===== src/rtl/vga_bounce_render_pkg.sv =====
// Shared VGA constants and 3-3-2 colour types for the bounce renderer.
// Supplies default resolution, colour field widths and axis direction type.
package vga_bounce_render_pkg;

    localparam int VGA_RES_H = 1920;
    localparam int VGA_RES_V = 1080;
    localparam int VGA_R_W   = 3;
    localparam int VGA_G_W   = 3;
    localparam int VGA_B_W   = 2;

    typedef enum logic {
        DIR_POS = 1'b0,
        DIR_NEG = 1'b1
    } dir_e;

    typedef struct packed {
        logic [VGA_R_W-1:0] r;
        logic [VGA_G_W-1:0] g;
        logic [VGA_B_W-1:0] b;
    } rgb_t;

    localparam rgb_t RGB_WHITE = '{r: '1, g: '1, b: '1};
    localparam rgb_t RGB_BLACK = '{r: '0, g: '0, b: '0};

endpackage


===== src/rtl/vga_bounce_render_axis.sv =====
// One motion axis of the bouncing box: position, direction, step and clamp.
// Ports: clk_i, rst_ni, tick_i (frame update), freeze_i, speed_i (step-1), pos_o.
module vga_bounce_axis
    import vga_bounce_render_pkg::*;
#(
    parameter int RES   = 1920,
    parameter int BOX   = 64,
    parameter int CNT_W = 13
) (
    input  logic             clk_i,
    input  logic             rst_ni,
    input  logic             tick_i,
    input  logic             freeze_i,
    input  logic [2:0]       speed_i,
    output logic [CNT_W-1:0] pos_o
);

    localparam int LIM = RES - BOX;

    logic [CNT_W-1:0] pos_q, pos_d;
    dir_e             dir_q, dir_d;
    logic [CNT_W:0]   step;
    logic [CNT_W:0]   sum;
    logic [CNT_W:0]   lim_w;

    // One extra bit keeps pos + step from wrapping near the far edge.
    assign step  = {{(CNT_W-2){1'b0}}, speed_i} + (CNT_W+1)'(1);
    assign sum   = {1'b0, pos_q} + step;
    assign lim_w = (CNT_W+1)'(LIM);

    always_comb begin
        pos_d = pos_q;
        dir_d = dir_q;
        if (tick_i && !freeze_i) begin
            if (dir_q == DIR_POS) begin
                if (sum >= lim_w) begin
                    pos_d = lim_w[CNT_W-1:0];
                    dir_d = DIR_NEG;
                end else begin
                    pos_d = sum[CNT_W-1:0];
                end
            end else begin
                if ({1'b0, pos_q} <= step) begin
                    pos_d = '0;
                    dir_d = DIR_POS;
                end else begin
                    pos_d = pos_q - step[CNT_W-1:0];
                end
            end
        end
    end

    always_ff @(posedge clk_i or negedge rst_ni) begin
        if (!rst_ni) begin
            pos_q <= '0;
            dir_q <= DIR_POS;
        end else begin
            pos_q <= pos_d;
            dir_q <= dir_d;
        end
    end

    assign pos_o = pos_q;

endmodule


===== src/rtl/vga_bounce_render.sv =====
// Two-stage pixel colour pipe drawing a bouncing box over a checker background.
// In: PIXEL_CLK, RST_N, cnt_x/cnt_y, active_in, hsync_in, vsync_in, speed,
// color, freeze. Out: vgaRed/vgaGreen/vgaBlue, Hsync, Vsync, frame_tick.
// Optional white screen border when VGA_BORDER_EN is defined.
module vga_bounce_render
    import vga_bounce_render_pkg::*;
#(
    parameter int RES_H = VGA_RES_H,
    parameter int RES_V = VGA_RES_V,
    parameter int BOX_W = 64,
    parameter int BOX_H = 64,
    parameter int CNT_W = 13
) (
    input  logic             PIXEL_CLK,
    input  logic             RST_N,
    input  logic [CNT_W-1:0] cnt_x,
    input  logic [CNT_W-1:0] cnt_y,
    input  logic             active_in,
    input  logic             hsync_in,
    input  logic             vsync_in,
    input  logic [2:0]       speed,
    input  logic [7:0]       color,
    input  logic             freeze,
    output logic [2:0]       vgaRed,
    output logic [2:0]       vgaGreen,
    output logic [1:0]       vgaBlue,
    output logic             Hsync,
    output logic             Vsync,
    output logic             frame_tick
);

    logic [CNT_W-1:0] box_x;
    logic [CNT_W-1:0] box_y;

    // Frame edge detection
    logic vs_prev_q;
    logic primed_q;
    logic tick_q;
    logic rise;

    // The first clock after reset only loads vs_prev, so a vsync that is
    // already high when reset releases is not mistaken for an edge.
    assign rise = primed_q & vsync_in & ~vs_prev_q;

    always_ff @(posedge PIXEL_CLK or negedge RST_N) begin
        if (!RST_N) begin
            vs_prev_q <= 1'b0;
            primed_q  <= 1'b0;
            tick_q    <= 1'b0;
        end else begin
            vs_prev_q <= vsync_in;
            primed_q  <= 1'b1;
            tick_q    <= rise;
        end
    end

    assign frame_tick = tick_q;

    vga_bounce_axis #(
        .RES   (RES_H),
        .BOX   (BOX_W),
        .CNT_W (CNT_W)
    ) u_axis_x (
        .clk_i    (PIXEL_CLK),
        .rst_ni   (RST_N),
        .tick_i   (tick_q),
        .freeze_i (freeze),
        .speed_i  (speed),
        .pos_o    (box_x)
    );

    vga_bounce_axis #(
        .RES   (RES_V),
        .BOX   (BOX_H),
        .CNT_W (CNT_W)
    ) u_axis_y (
        .clk_i    (PIXEL_CLK),
        .rst_ni   (RST_N),
        .tick_i   (tick_q),
        .freeze_i (freeze),
        .speed_i  (speed),
        .pos_o    (box_y)
    );

    // Stage 1: box hit test and checker
    logic [CNT_W:0] x_end;
    logic [CNT_W:0] y_end;
    logic           in_box;
    logic           bg;

    assign x_end  = {1'b0, box_x} + (CNT_W+1)'(BOX_W);
    assign y_end  = {1'b0, box_y} + (CNT_W+1)'(BOX_H);
    assign in_box = (cnt_x >= box_x) && ({1'b0, cnt_x} < x_end)
                 && (cnt_y >= box_y) && ({1'b0, cnt_y} < y_end);
    assign bg     = cnt_x[5] ^ cnt_y[5];

    logic act1_q, hs1_q, vs1_q, box1_q, bg1_q;

`ifdef VGA_BORDER_EN
    logic on_edge;
    logic edge1_q;

    assign on_edge = (cnt_x == '0) || (cnt_x == CNT_W'(RES_H-1))
                  || (cnt_y == '0) || (cnt_y == CNT_W'(RES_V-1));

    always_ff @(posedge PIXEL_CLK or negedge RST_N) begin
        if (!RST_N) begin
            edge1_q <= 1'b0;
        end else begin
            edge1_q <= on_edge;
        end
    end
`endif

    always_ff @(posedge PIXEL_CLK or negedge RST_N) begin
        if (!RST_N) begin
            act1_q <= 1'b0;
            hs1_q  <= 1'b0;
            vs1_q  <= 1'b0;
            box1_q <= 1'b0;
            bg1_q  <= 1'b0;
        end else begin
            act1_q <= active_in;
            hs1_q  <= hsync_in;
            vs1_q  <= vsync_in;
            box1_q <= in_box;
            bg1_q  <= bg;
        end
    end

    // Stage 2: colour mux
    rgb_t rgb_d, rgb_q;
    logic hs2_q, vs2_q;

    always_comb begin
        rgb_d = RGB_BLACK;
        if (act1_q) begin
`ifdef VGA_BORDER_EN
            if (edge1_q) rgb_d = RGB_WHITE;
            else
`endif
            if (box1_q) rgb_d = rgb_t'(color);
            else rgb_d = '{r: '0, g: '0, b: {1'b0, bg1_q}};
        end
    end

    always_ff @(posedge PIXEL_CLK or negedge RST_N) begin
        if (!RST_N) begin
            rgb_q <= RGB_BLACK;
            hs2_q <= 1'b0;
            vs2_q <= 1'b0;
        end else begin
            rgb_q <= rgb_d;
            hs2_q <= hs1_q;
            vs2_q <= vs1_q;
        end
    end

    assign vgaRed   = rgb_q.r;
    assign vgaGreen = rgb_q.g;
    assign vgaBlue  = rgb_q.b;
    assign Hsync    = hs2_q;
    assign Vsync    = vs2_q;

endmodule


===== config.mk =====
export PLATFORM = ihp-sg13g2
export DESIGN_NAME = vga_bounce_render
export DESIGN_NICKNAME = d
export VERILOG_FILES = /design/src/rtl/vga_bounce_render_pkg.sv /design/src/rtl/vga_bounce_render_axis.sv /design/src/rtl/vga_bounce_render.sv
export SDC_FILE = /design/constraint.sdc
export NUM_CORES = 1
export LEC_CHECK = 0
export BUFFER_PORTS_ARGS = -buffer_cell sg13g2_buf_2
export CORE_MARGIN = 20
export CORE_UTILIZATION = 30
export DETAILED_ROUTE_END_ITERATION = 12
export HOLD_SLACK_MARGIN = 0.03
export PLACE_DENSITY = 0.58
export SYNTH_ARGS = -nofsm -noshare
export SYNTH_HDL_FRONTEND = slang
export SYNTH_HIERARCHICAL = 1
export SYNTH_SLANG_ARGS = --single-unit

===== constraint.sdc =====
create_clock -name PIXEL_CLK -period 3.3 [get_ports PIXEL_CLK]
set_clock_uncertainty 0.15 [all_clocks]
set_input_delay 0.33 -clock PIXEL_CLK [delete_from_list [all_inputs] [get_ports PIXEL_CLK]]
set_output_delay 0.33 -clock PIXEL_CLK [all_outputs]
set_load 0.02 [all_outputs]

Word-level counts from Yosys, hierarchy flattened
Index checks and enable logic that the tools add are counted.
- bits in registers: 45
- input port bits: 43
- output and inout bits: 11
- word-level logic and storage cells: 54
- add/subtract/negate cells: 7
- $lt $le $gt $ge: 8
- mux-type cells: 14
- bitwise gates (word level): 4
- reductions and logical operators: 5
- operators with widths (kind ; number):
    $mux W13 ; 6
    $add A13 B14 Y14 ; 2
    $add A13 B7 Y14 const B ; 2
    $le A13 B14 Y1 ; 2
    $lt A13 B14 Y1 ; 2
    $ge A13 B13 Y1 ; 2
    $sub A13 B13 Y13 ; 2
    $mux W8 ; 2
    $ge A14 B10 Y1 const B ; 1
    $ge A14 B11 Y1 const B ; 1
    $mux W1 ; 6
    $add A3 B1 Y4 const B ; 1
    $logic_and A1 B1 Y1 ; 4
    $and A1 B1 Y1 ; 2
    $logic_not A1 Y1 ; 1
    $not A1 Y1 ; 1
    $xor A1 B1 Y1 ; 1

Logic depth before layout (Yosys ltp)
Gate-level depths: netlist of run 1.
- depth in word-level cells: 5
- depth in mapped cells: 9
- depth with buffers taken out: 7

Hierarchy
Netlist of run 1, hierarchy kept.
- by module, submodules not included (module ; times used ; cells an instance ; area each (sq um) ; seq. area each (sq um)):
    vga_bounce_render ; 1 ; 214 ; 2652.5 ; 832.8
    vga_bounce_axis (u_axis_x) ; 1 ; 188 ; 2351.3 ; 685.8
    vga_bounce_axis (u_axis_y) ; 1 ; 175 ; 2300.5 ; 685.8

Least setup slack after synthesis of run 1
OpenSTA, ideal clock, no wires.
- path kind: input to register
- from: input speed[1]
- to: register u_axis_x.pos_q[1] (netlist: u_axis_x/pos_o[1])
- setup time: 0.138 ns
- data arrival time: 1.382 ns
- required time: 3.012 ns
- slack: 1.631 ns
- cell stages on the path: 8
- path buffers: 2
- cell sequence: buf_8 > xnor2_1 > a221oi_1 > or4_1 > nand4_1 > buf_4 > nand2b_1 > a221oi_1
- cells in the longest elaborated chain, start to end: 5
- elaborated cells on any way between the ends: 8
- those cells by class: add/sub: 3; order compare: 2; mux: 3
- RTL lines (item ; line ; source):
    start: declaration ; vga_bounce_render.sv:21 ; input logic [2:0] speed,
    $add A3 B1 Y4 * ; vga_bounce_render_axis.sv:27 ; assign step = {{(CNT_W-2){1'b0}}, speed_i} + (CNT_W+1)'(1);
    $add A13 B14 Y14 ; vga_bounce_render_axis.sv:28 ; assign sum = {1'b0, pos_q} + step;
    $ge A14 B11 Y1 ; vga_bounce_render_axis.sv:36 ; if (sum >= lim_w) begin
    $mux W13 ; vga_bounce_render_axis.sv:36 ;
    $mux W13 * ; vga_bounce_render_axis.sv:35 ; if (dir_q == DIR_POS) begin
    end signal: assignment ; vga_bounce_render_axis.sv:58 ; pos_q <= pos_d;
    end: declaration ; vga_bounce_render_axis.sv:20 ; logic [CNT_W-1:0] pos_q, pos_d;
Every way passes the cells marked *; elsewhere a longest branch is shown, timed or not.
A chain may end at the register's enable or synchronous reset.

Worst setup path after layout of run 1
- from: input speed[0]
- to: register u_axis_x.pos_q[7] (netlist: u_axis_x/pos_o[7])
Same word-level chain as after synthesis.

==> results of run 1 <==
routing by layer:
| metal | part of all wire | wire (µm) |
|---|---|---|
| Metal5 | 0 | 0 |
| Metal4 | 0.034 | 566 |
| Metal3 | 0.43 | 7274 |
| Metal2 | 0.54 | 9028 |
cell families after synthesis:
group,count (synthesis),synth area share
muxes,4,0.009936
DFF,45,0.3018
other,1,0.0009936
buffers and inverters,51,0.05440
AOI/OAI and AO/OA,145,0.2019
xor gates and xnor gates,20,0.03974
and+or+nand+nor,311,0.3912
worst min-delay path by stage:
stage | start | endpoint | slack (ns) | cells after the start
floorplan | hs1_q$_DFF_PN0_ | Hsync$_DFF_PN0_ | 0.03 | 0
global placement | hs1_q$_DFF_PN0_ | Hsync$_DFF_PN0_ | 0.04 | 0
detailed placement | hs1_q$_DFF_PN0_ | Hsync$_DFF_PN0_ | 0.04 | 0
CTS | hs1_q$_DFF_PN0_ | Hsync$_DFF_PN0_ | 0.05 | 0
global route | hs1_q$_DFF_PN0_ | Hsync$_DFF_PN0_ | 0.05 | 0
finish | hs1_q$_DFF_PN0_ | Hsync$_DFF_PN0_ | 0.04 | 0
power groups by stage:
stage | sequential (mW) | clock (mW) | combinational (mW)
detailed placement | 0.839 | 0 | 0.433
CTS | 0.832 | 0.361 | 0.437
floorplan | 0.840 | 0 | 0.307
global route | 0.839 | 0.382 | 0.490
global placement | 0.837 | 0 | 0.425
finish | 0.832 | 0.349 | 0.441
per-stage QoR:
| step | cells | util |
|---|---|---|
| after floorplan | 577 | - |
| after global placement | 657 | 0.3359 |
| after detailed placement | 657 | 0.3359 |
| after CTS | 669 | 0.3456 |
| after global routing | 669 | 0.3456 |
| final | 669 | 0.3456 |
placed cells by master (no fill, tap or decap), types with 14 or more instances in the layout:
cell             count
sg13g2_a21oi_1      38
sg13g2_nor2_1       49
sg13g2_nand2_1      46
sg13g2_xnor2_1      15
sg13g2_a221oi_1     14
sg13g2_inv_1        36
sg13g2_buf_2        53
sg13g2_nand2b_1     38
sg13g2_o21ai_1      64
sg13g2_nand3_1      35
sg13g2_a21o_1       17
sg13g2_nor3_1       21
sg13g2_dfrbpq_1     45
sg13g2_buf_1        44
sg13g2_nand4_1      20
sg13g2_nor2b_1      26
sg13g2_and2_1       24
area by class of cell:
cell class,instances,area (µm²),area share
Multi-Input combinational cell,480,4696,0.5778
Clock buffer,9,212.3,0.02612
Clock inverter,3,16.33,0.002009
Inverter,34,190.5,0.02344
Tie cell,1,7.258,0.0008931
Sequential cell,45,2205,0.2713
Timing Repair Buffer,97,800.2,0.09846
state kept, by name (all words and copies together), names as in the netlist, 2 cells and up:
register and flops:
u_axis_x/pos_o 13, u_axis_y/pos_o 13, vgaBlue 2, vgaGreen 3
vgaRed 3
==> results.md, run 1 <==
| Parameter | This run |
| --- | --- |
| Cell area after layout | 8127 µm² |
| Via/cell ratio | 6.655 |
| Sequence of cells on the critical path | buf_2, buf_1, nor2b_1, a221oi_1, or4_1, nand4_1, buf_1, a21o_1, nand4_1, and2_1 |
| Combinational power share | 0.272 |
| Initial antenna violation count | 0 |
| WL final | 16870 µm |
| Critical path depth in cells | 10 |
| Worst EP required | 3.21 ns |
| Level count of the clock H-tree | 3 |
| Length of the first detailed-routing pass in iterations | 4 |
| Critical Path Start Type | input pin |
| Tot GR Track Use | 0.05843 |
| I/O pin count | 54 |
| Width of the die | 196.0 µm |
| Sequential-to-total area share from yosys stat | 0.3018 |
| Max Fanout on Critical Path | 8 |
| Number of synthesis warnings | 5 |
| Mean cell area of the mapped netlist | 12.66 µm² |
| Remaining DRCs | 0 |
| RSZ-0062 raised after global routing | false |
| Biggest area consumer among synthesized cells | sg13g2_dfrbpq_1 |
| Internal Pwr Total | 1.177 mW |
| Number of pins exceeding their max-slew limit in the final report | 0 |
| Overall power | 1.621 mW |
| Buffer count from post-CTS setup fixing | 0 |
| Critical path's top delay family | simple AND/OR/NAND/NOR gates |
| CTS tree | built |
| Metal2 GRT Util | 0.1510 |
| Insertion delay to the later sink of the worst-skew pair | 0.18 ns |
| Clock root cell | sg13g2_buf_8 |
| Maximum number of pins on one net before global-route repair | 9 |
| Number of nets in the finished design | 711 |
| Netlist Area Pre-Place | 7305 µm² |
| Most used flip-flop cell after synthesis | sg13g2_dfrbpq_1 |
| Area enclosed by the die boundary | 38430 µm² |
| Filler Cells Inserted | 1622 |
| Library cell with the highest instance count after synthesis | sg13g2_o21ai_1 |
| Iter 0 DRT Violations | 252 |
| Part of the power in the clock network | 0.215 |
| Syn Nets | 620 |
| Aggregate negative setup slack | 0 ns |
| Max Freq | 0.4975 GHz |
| Final critical-path setup slack | 1.290 ns |
| Final Critical Period | 2.010 ns |
| Critical path capture point type | flop |
| CTS Sinks | 45 |
| Count of state elements after synthesis | 45 |
| Core ar. | 23510 µm² |
| Ant diodes | 0 |
| WL/cell | 25.22 µm |
| Largest buffer count on any clock path | 2 |
| Maximum VDD drop | 3.121 mV |
| Dpl hpwl | 13720 µm |
| Clock-pin slew on the worst setup and hold paths | 0.03 ns |
| Cell area after placement | 7898 µm² |
| Area added between synthesis and finish | 11.25% |
| Layout cell share with drive strength beyond 1 | 0.1091 |
| Wire length of the first global-routing pass | 26600 µm |
| Transition time at the pin with the least slew margin | 0.4418 ns |
| Resize count post-CTS | 0 |
| Tightest Hold Check Type | reg2reg |
| Via count | 4452 |
| CP Capture Point | u_axis_x/pos_o[7]$_DFFE_PN0P_ |
| Antenna Nets Post-Route | 0 |
| Library cells used by synthesis | 37 |
| Max-fanout violation count | 0 |
| Status | finished, final reports clean |
| Total grt overflow | 0 |
| Worst R2R Start | u_axis_x/pos_o[1]$_DFFE_PN0P_ |
| Setup slack of the most critical reg-to-reg path | 1.35 ns |
| Vias in the first global route | 4217 |
| N_taps | 0 |
| Metal4 routing resource usage after global routing | 0.0004589 |
| Buffers & Inverters on Critical Path | 3 |
| Metal3 routing resource usage after global routing | 0.08932 |
| Slowest cell on the critical path | sg13g2_nand4_1 |
| Endpoint of the lowest-slack register-to-register path | u_axis_x/pos_o[7]$_DFFE_PN0P_ |
| Count of mapped cells out of synthesis | 577 |
| CP Class | in2reg |
| Pwr dens | 199.5 nW/µm² |
| Leakage power of the design | 980.9 nW |
| Initial Utilization | 0.3106 |
| Data arrival time of the critical path | 1.92 ns |
| Last weighted congestion value of the routability-driven placer | 0.5041 |
| Fraction of power spent switching nets | 0.2737 |
| Max-slew headroom at the worst pin | 0.8238 |
| Cell types with the largest area share after synthesis | sg13g2_dfrbpq_1 (30%), sg13g2_o21ai_1 (7.9%), sg13g2_nor2_1 (4.9%), sg13g2_a21oi_1 (4.7%), sg13g2_nand2b_1 (4.7%) |
| Worst Reg2Reg Path Length in Cells | 8 |
| Hold buffer count at cts | 0 |
| Pre-CTS WS | 1.119 ns |
| Final setup violation count | 0 |
| Number of max-capacitance violations reported | 0 |
| Seq pwr share | 0.513 |
| GRT Max-Usage Layer | Metal2 |
| Final period utilization | 0.6092 |
| Hold Vio Cnt, Final | 0 |
| Net switching power | 443.8 µW |
| Leading cell types by count after synthesis | sg13g2_o21ai_1 (64), sg13g2_nor2_1 (49), sg13g2_nand2_1 (46), sg13g2_dfrbpq_1 (45) |
| TritonCTS Buffers | 9 |
| IO Port Bufs | 53 |
| Post-route worst hold slack | 0.04411 ns |
| Area share of the largest cell type after synthesis | 0.3018 |
| Die height | 196.0 µm |
| Timing startpoint of the critical path | speed[0] |
| Delay of the slowest critical-path stage | 0.38 ns |
| Total number of placement rows | 40 |
Power figures use the tool's default switching activity.
==> run 2: changes to the inputs <==
--- a/config.mk
+++ b/config.mk
@@ -5,12 +5,13 @@
 export SDC_FILE = /design/constraint.sdc
 export NUM_CORES = 1
 export LEC_CHECK = 0
+export ABC_AREA = 1
 export BUFFER_PORTS_ARGS = -buffer_cell sg13g2_buf_2
 export CORE_MARGIN = 20
 export CORE_UTILIZATION = 30
 export DETAILED_ROUTE_END_ITERATION = 12
 export HOLD_SLACK_MARGIN = 0.03
-export PLACE_DENSITY = 0.58
+export PLACE_DENSITY = 0.6
 export SYNTH_ARGS = -nofsm -noshare
 export SYNTH_HDL_FRONTEND = slang
 export SYNTH_HIERARCHICAL = 1
==> constraint.sdc (replaced) <==
create_clock -name PIXEL_CLK -period 1.64 [get_ports PIXEL_CLK]
set_clock_uncertainty 0.15 [all_clocks]
set_input_delay 0.164 -clock PIXEL_CLK [delete_from_list [all_inputs] [get_ports PIXEL_CLK]]
set_output_delay 0.164 -clock PIXEL_CLK [all_outputs]
set_load 0.02 [all_outputs]
==> results.md, run 2 <==
| Parameter | This run |
| --- | --- |
| Via/cell ratio | 5.598 |
| Commonest cells after routing, fill and taps aside | sg13g2_buf_1 (129), sg13g2_nand2_1 (109), sg13g2_inv_1 (89) |
| Syn Nets | 623 |
| Leading cell types by count after synthesis | sg13g2_nand2_1 (122), sg13g2_inv_1 (90), sg13g2_nor2_1 (65), sg13g2_dfrbpq_1 (45), sg13g2_nand3_1 (42) |
| I/O pin count | 54 |
| Cell types with the largest area share after synthesis | sg13g2_dfrbpq_1 (33%), sg13g2_nand2_1 (13%), sg13g2_inv_1 (7.3%), sg13g2_nor2_1 (7.0%), sg13g2_nand3_1 (5.7%) |
| Critical path capture point type | flop |
| Maximum VDD drop | 12.07 mV |
| Aggregate negative setup slack | -0.5975 ns |
| Ant diodes | 0 |
| Final period utilization | 1.042 |
| Mean cell area of the mapped netlist | 11.62 µm² |
| Number of synthesis warnings | 5 |
| Max-slew headroom at the worst pin | 0.8824 |
| Clock-pin slew on the worst setup and hold paths | 0.03 ns |
| Final core occ | 0.4204 |
| Worst EP required | 1.53 ns |
| Max-fanout violation count | 0 |
| Most common library cell in the layout ignoring fill and taps | sg13g2_buf_1 |
| Insertion delay to the later sink of the worst-skew pair | 0.17 ns |
| Transition time at the pin with the least slew margin | 0.2949 ns |
| Remaining DRCs | 0 |
| Net switching power | 1.762 mW |
| Level count of the clock H-tree | 3 |
| Library cell with the highest instance count after synthesis | sg13g2_nand2_1 |
| Fraction of power spent switching nets | 0.3554 |
| CTS Sinks | 45 |
| Length of the first detailed-routing pass in iterations | 5 |
| Tightest Hold Check Type | reg2reg |
| Number of max-capacitance violations reported | 0 |
| Final critical-path setup slack | -0.06884 ns |
| Pre-CTS WS | -0.2588 ns |
| Number of pins exceeding their max-slew limit in the final report | 0 |
| Leakage power of the design | 810.2 nW |
| Critical Path Start Type | flop |
| CP Class | reg2reg |
| Critical path's top delay family | simple AND/OR/NAND/NOR gates |
| Pwr dens | 550.2 nW/µm² |
| Internal Pwr Total | 3.196 mW |
| Wire length of the first global-routing pass | 25650 µm |
| WL final | 16620 µm |
| Die height | 189.9 µm |
| Final setup violation count | 19 |
| Max Freq | 0.5852 GHz |
| Most used flip-flop cell after synthesis | sg13g2_dfrbpq_1 |
| Violated checks | setup timing |
| Via count | 4478 |
| Iter 0 DRT Violations | 213 |
| Vias in the first global route | 4306 |
| Total number of placement rows | 38 |
| Buffers & Inverters on Critical Path | 1 |
| Netlist Area Pre-Place | 6739 µm² |
| Max Fanout on Critical Path | 6 |
| Initial antenna violation count | 0 |
| Hold Vio Cnt, Final | 0 |
| Part of the power in the clock network | 0.144 |
| Cell area after placement | 8049 µm² |
| Final Critical Period | 1.709 ns |
| Slowest cell on the critical path | sg13g2_dfrbpq_2 |
| Clock root cell | sg13g2_buf_8 |
| CTS tree | built |
| Width of the die | 189.9 µm |
| Initial Utilization | 0.3143 |
| Status | finished, violations left |
| TritonCTS Buffers | 9 |
| Library cells used by synthesis | 29 |
| Most used cell along the critical path | sg13g2_nor2b_2 |
| WL/cell | 20.78 µm |
| Total grt overflow | 0 |
| N_taps | 0 |
| Data arrival time of the critical path | 1.60 ns |
| Last weighted congestion value of the routability-driven placer | 0.4940 |
| Maximum number of pins on one net before global-route repair | 9 |
| Layout cell share with drive strength beyond 1 | 0.1888 |
| Number of nets in the finished design | 842 |
| Tot GR Track Use | 0.05939 |
| Delay of the slowest critical-path stage | 0.19 ns |
| Largest buffer count on any clock path | 2 |
| Biggest area consumer among synthesized cells | sg13g2_dfrbpq_1 |
| Area enclosed by the die boundary | 36050 µm² |
| Combinational power share | 0.473 |
| Dpl hpwl | 13060 µm |
| Count of mapped cells out of synthesis | 580 |
| Post-route worst hold slack | 0.04705 ns |
| Seq pwr share | 0.384 |
| Cell area after layout | 9014 µm² |
| Antenna Nets Post-Route | 0 |
| Count of state elements after synthesis | 45 |
| Sequential-to-total area share from yosys stat | 0.3272 |
| Area added between synthesis and finish | 33.76% |
| Area share of the largest cell type after synthesis | 0.3272 |
| Sequence of cells on the critical path | nor2b_2, a21oi_2, nor2_2, nor2b_2, nor2b_2, nor2b_2, nor3_2, buf_2, xnor2_1, nand2_2, nor2b_2, nor2_2, nand3_1, a21oi_1 |
| IO Port Bufs | 53 |
| Core ar. | 21440 µm² |
| RSZ-0062 raised after global routing | true |
==> run 2: cell type report <==
cell class	count	area, µm²
Tie cell	1	7.258
Clock buffer	9	212.3
Fill cell	1441	12430
Clock inverter	3	16.33
Multi-Input combinational cell	439	4142
Sequential cell	45	2214
Inverter	91	511.7
Timing Repair Buffer	212	1911
==> run 2: worst paths after layout <==
path,start,endpoint,slack (ns),cells past startpoint
worst min register to register,hs1_q$_DFF_PN0_,Hsync$_DFF_PN0_,0.05,0
min in group asynchronous,RST_N,u_axis_y/pos_o[10]$_DFFE_PN0P_,0.11,1
worst max-delay path,u_axis_x/pos_o[0]$_DFFE_PN0P_,u_axis_x/pos_o[1]$_DFFE_PN0P_,-0.07,14
worst min-delay path,hs1_q$_DFF_PN0_,Hsync$_DFF_PN0_,0.05,0
max in group asynchronous,RST_N,u_axis_x/pos_o[10]$_DFFE_PN0P_,0.81,3
worst max register to register,u_axis_x/pos_o[0]$_DFFE_PN0P_,u_axis_x/pos_o[1]$_DFFE_PN0P_,-0.07,14
==> run 2: logic make-up after synthesis <==
logic type | synth area share
other | 0.001077
and+or+nand+nor | 0.3875
DFF | 0.3272
xor gates and xnor gates | 0.06894
buffers and inverters | 0.08025
AOI/OAI and AO/OA | 0.1350
==> run 2: per-layer routing <==
layer | GRT usage | vias up | wire length, µm
Metal4 | 0.001113 | 4 | 623
Metal2 | 0.1543 | 1993 | 9107
Metal5 | 0 | - | 29
Metal3 | 0.08968 | 141 | 6861
Metal1 | - | 2340 | -
==> run 2: power by group through the flow <==
stage	registers, mW	logic [mW]	clock network (mW)
after floorplan	1.98	1.27	0
after global placement	1.89	2.03	0
after detailed placement	1.89	2.09	0
after CTS	1.89	2.17	0.729
after global routing	1.92	2.61	0.770
final	1.90	2.34	0.712
==> run 2: repair_timing <==
item	CTS	global route
endpoints found under the hold margin	13	0
pin swaps	11	30
hold buffers	13	0
setup buffers	9	19
resized for setup	8	56
setup endpoints to repair	18	28
==> run 2: per-stage QoR <==
stage	std cells	total power [mW]
CTS	781	4.789
finish	800	4.959
global route	800	5.299
global placement	747	3.919
detailed placement	747	3.985
floorplan	580	3.246
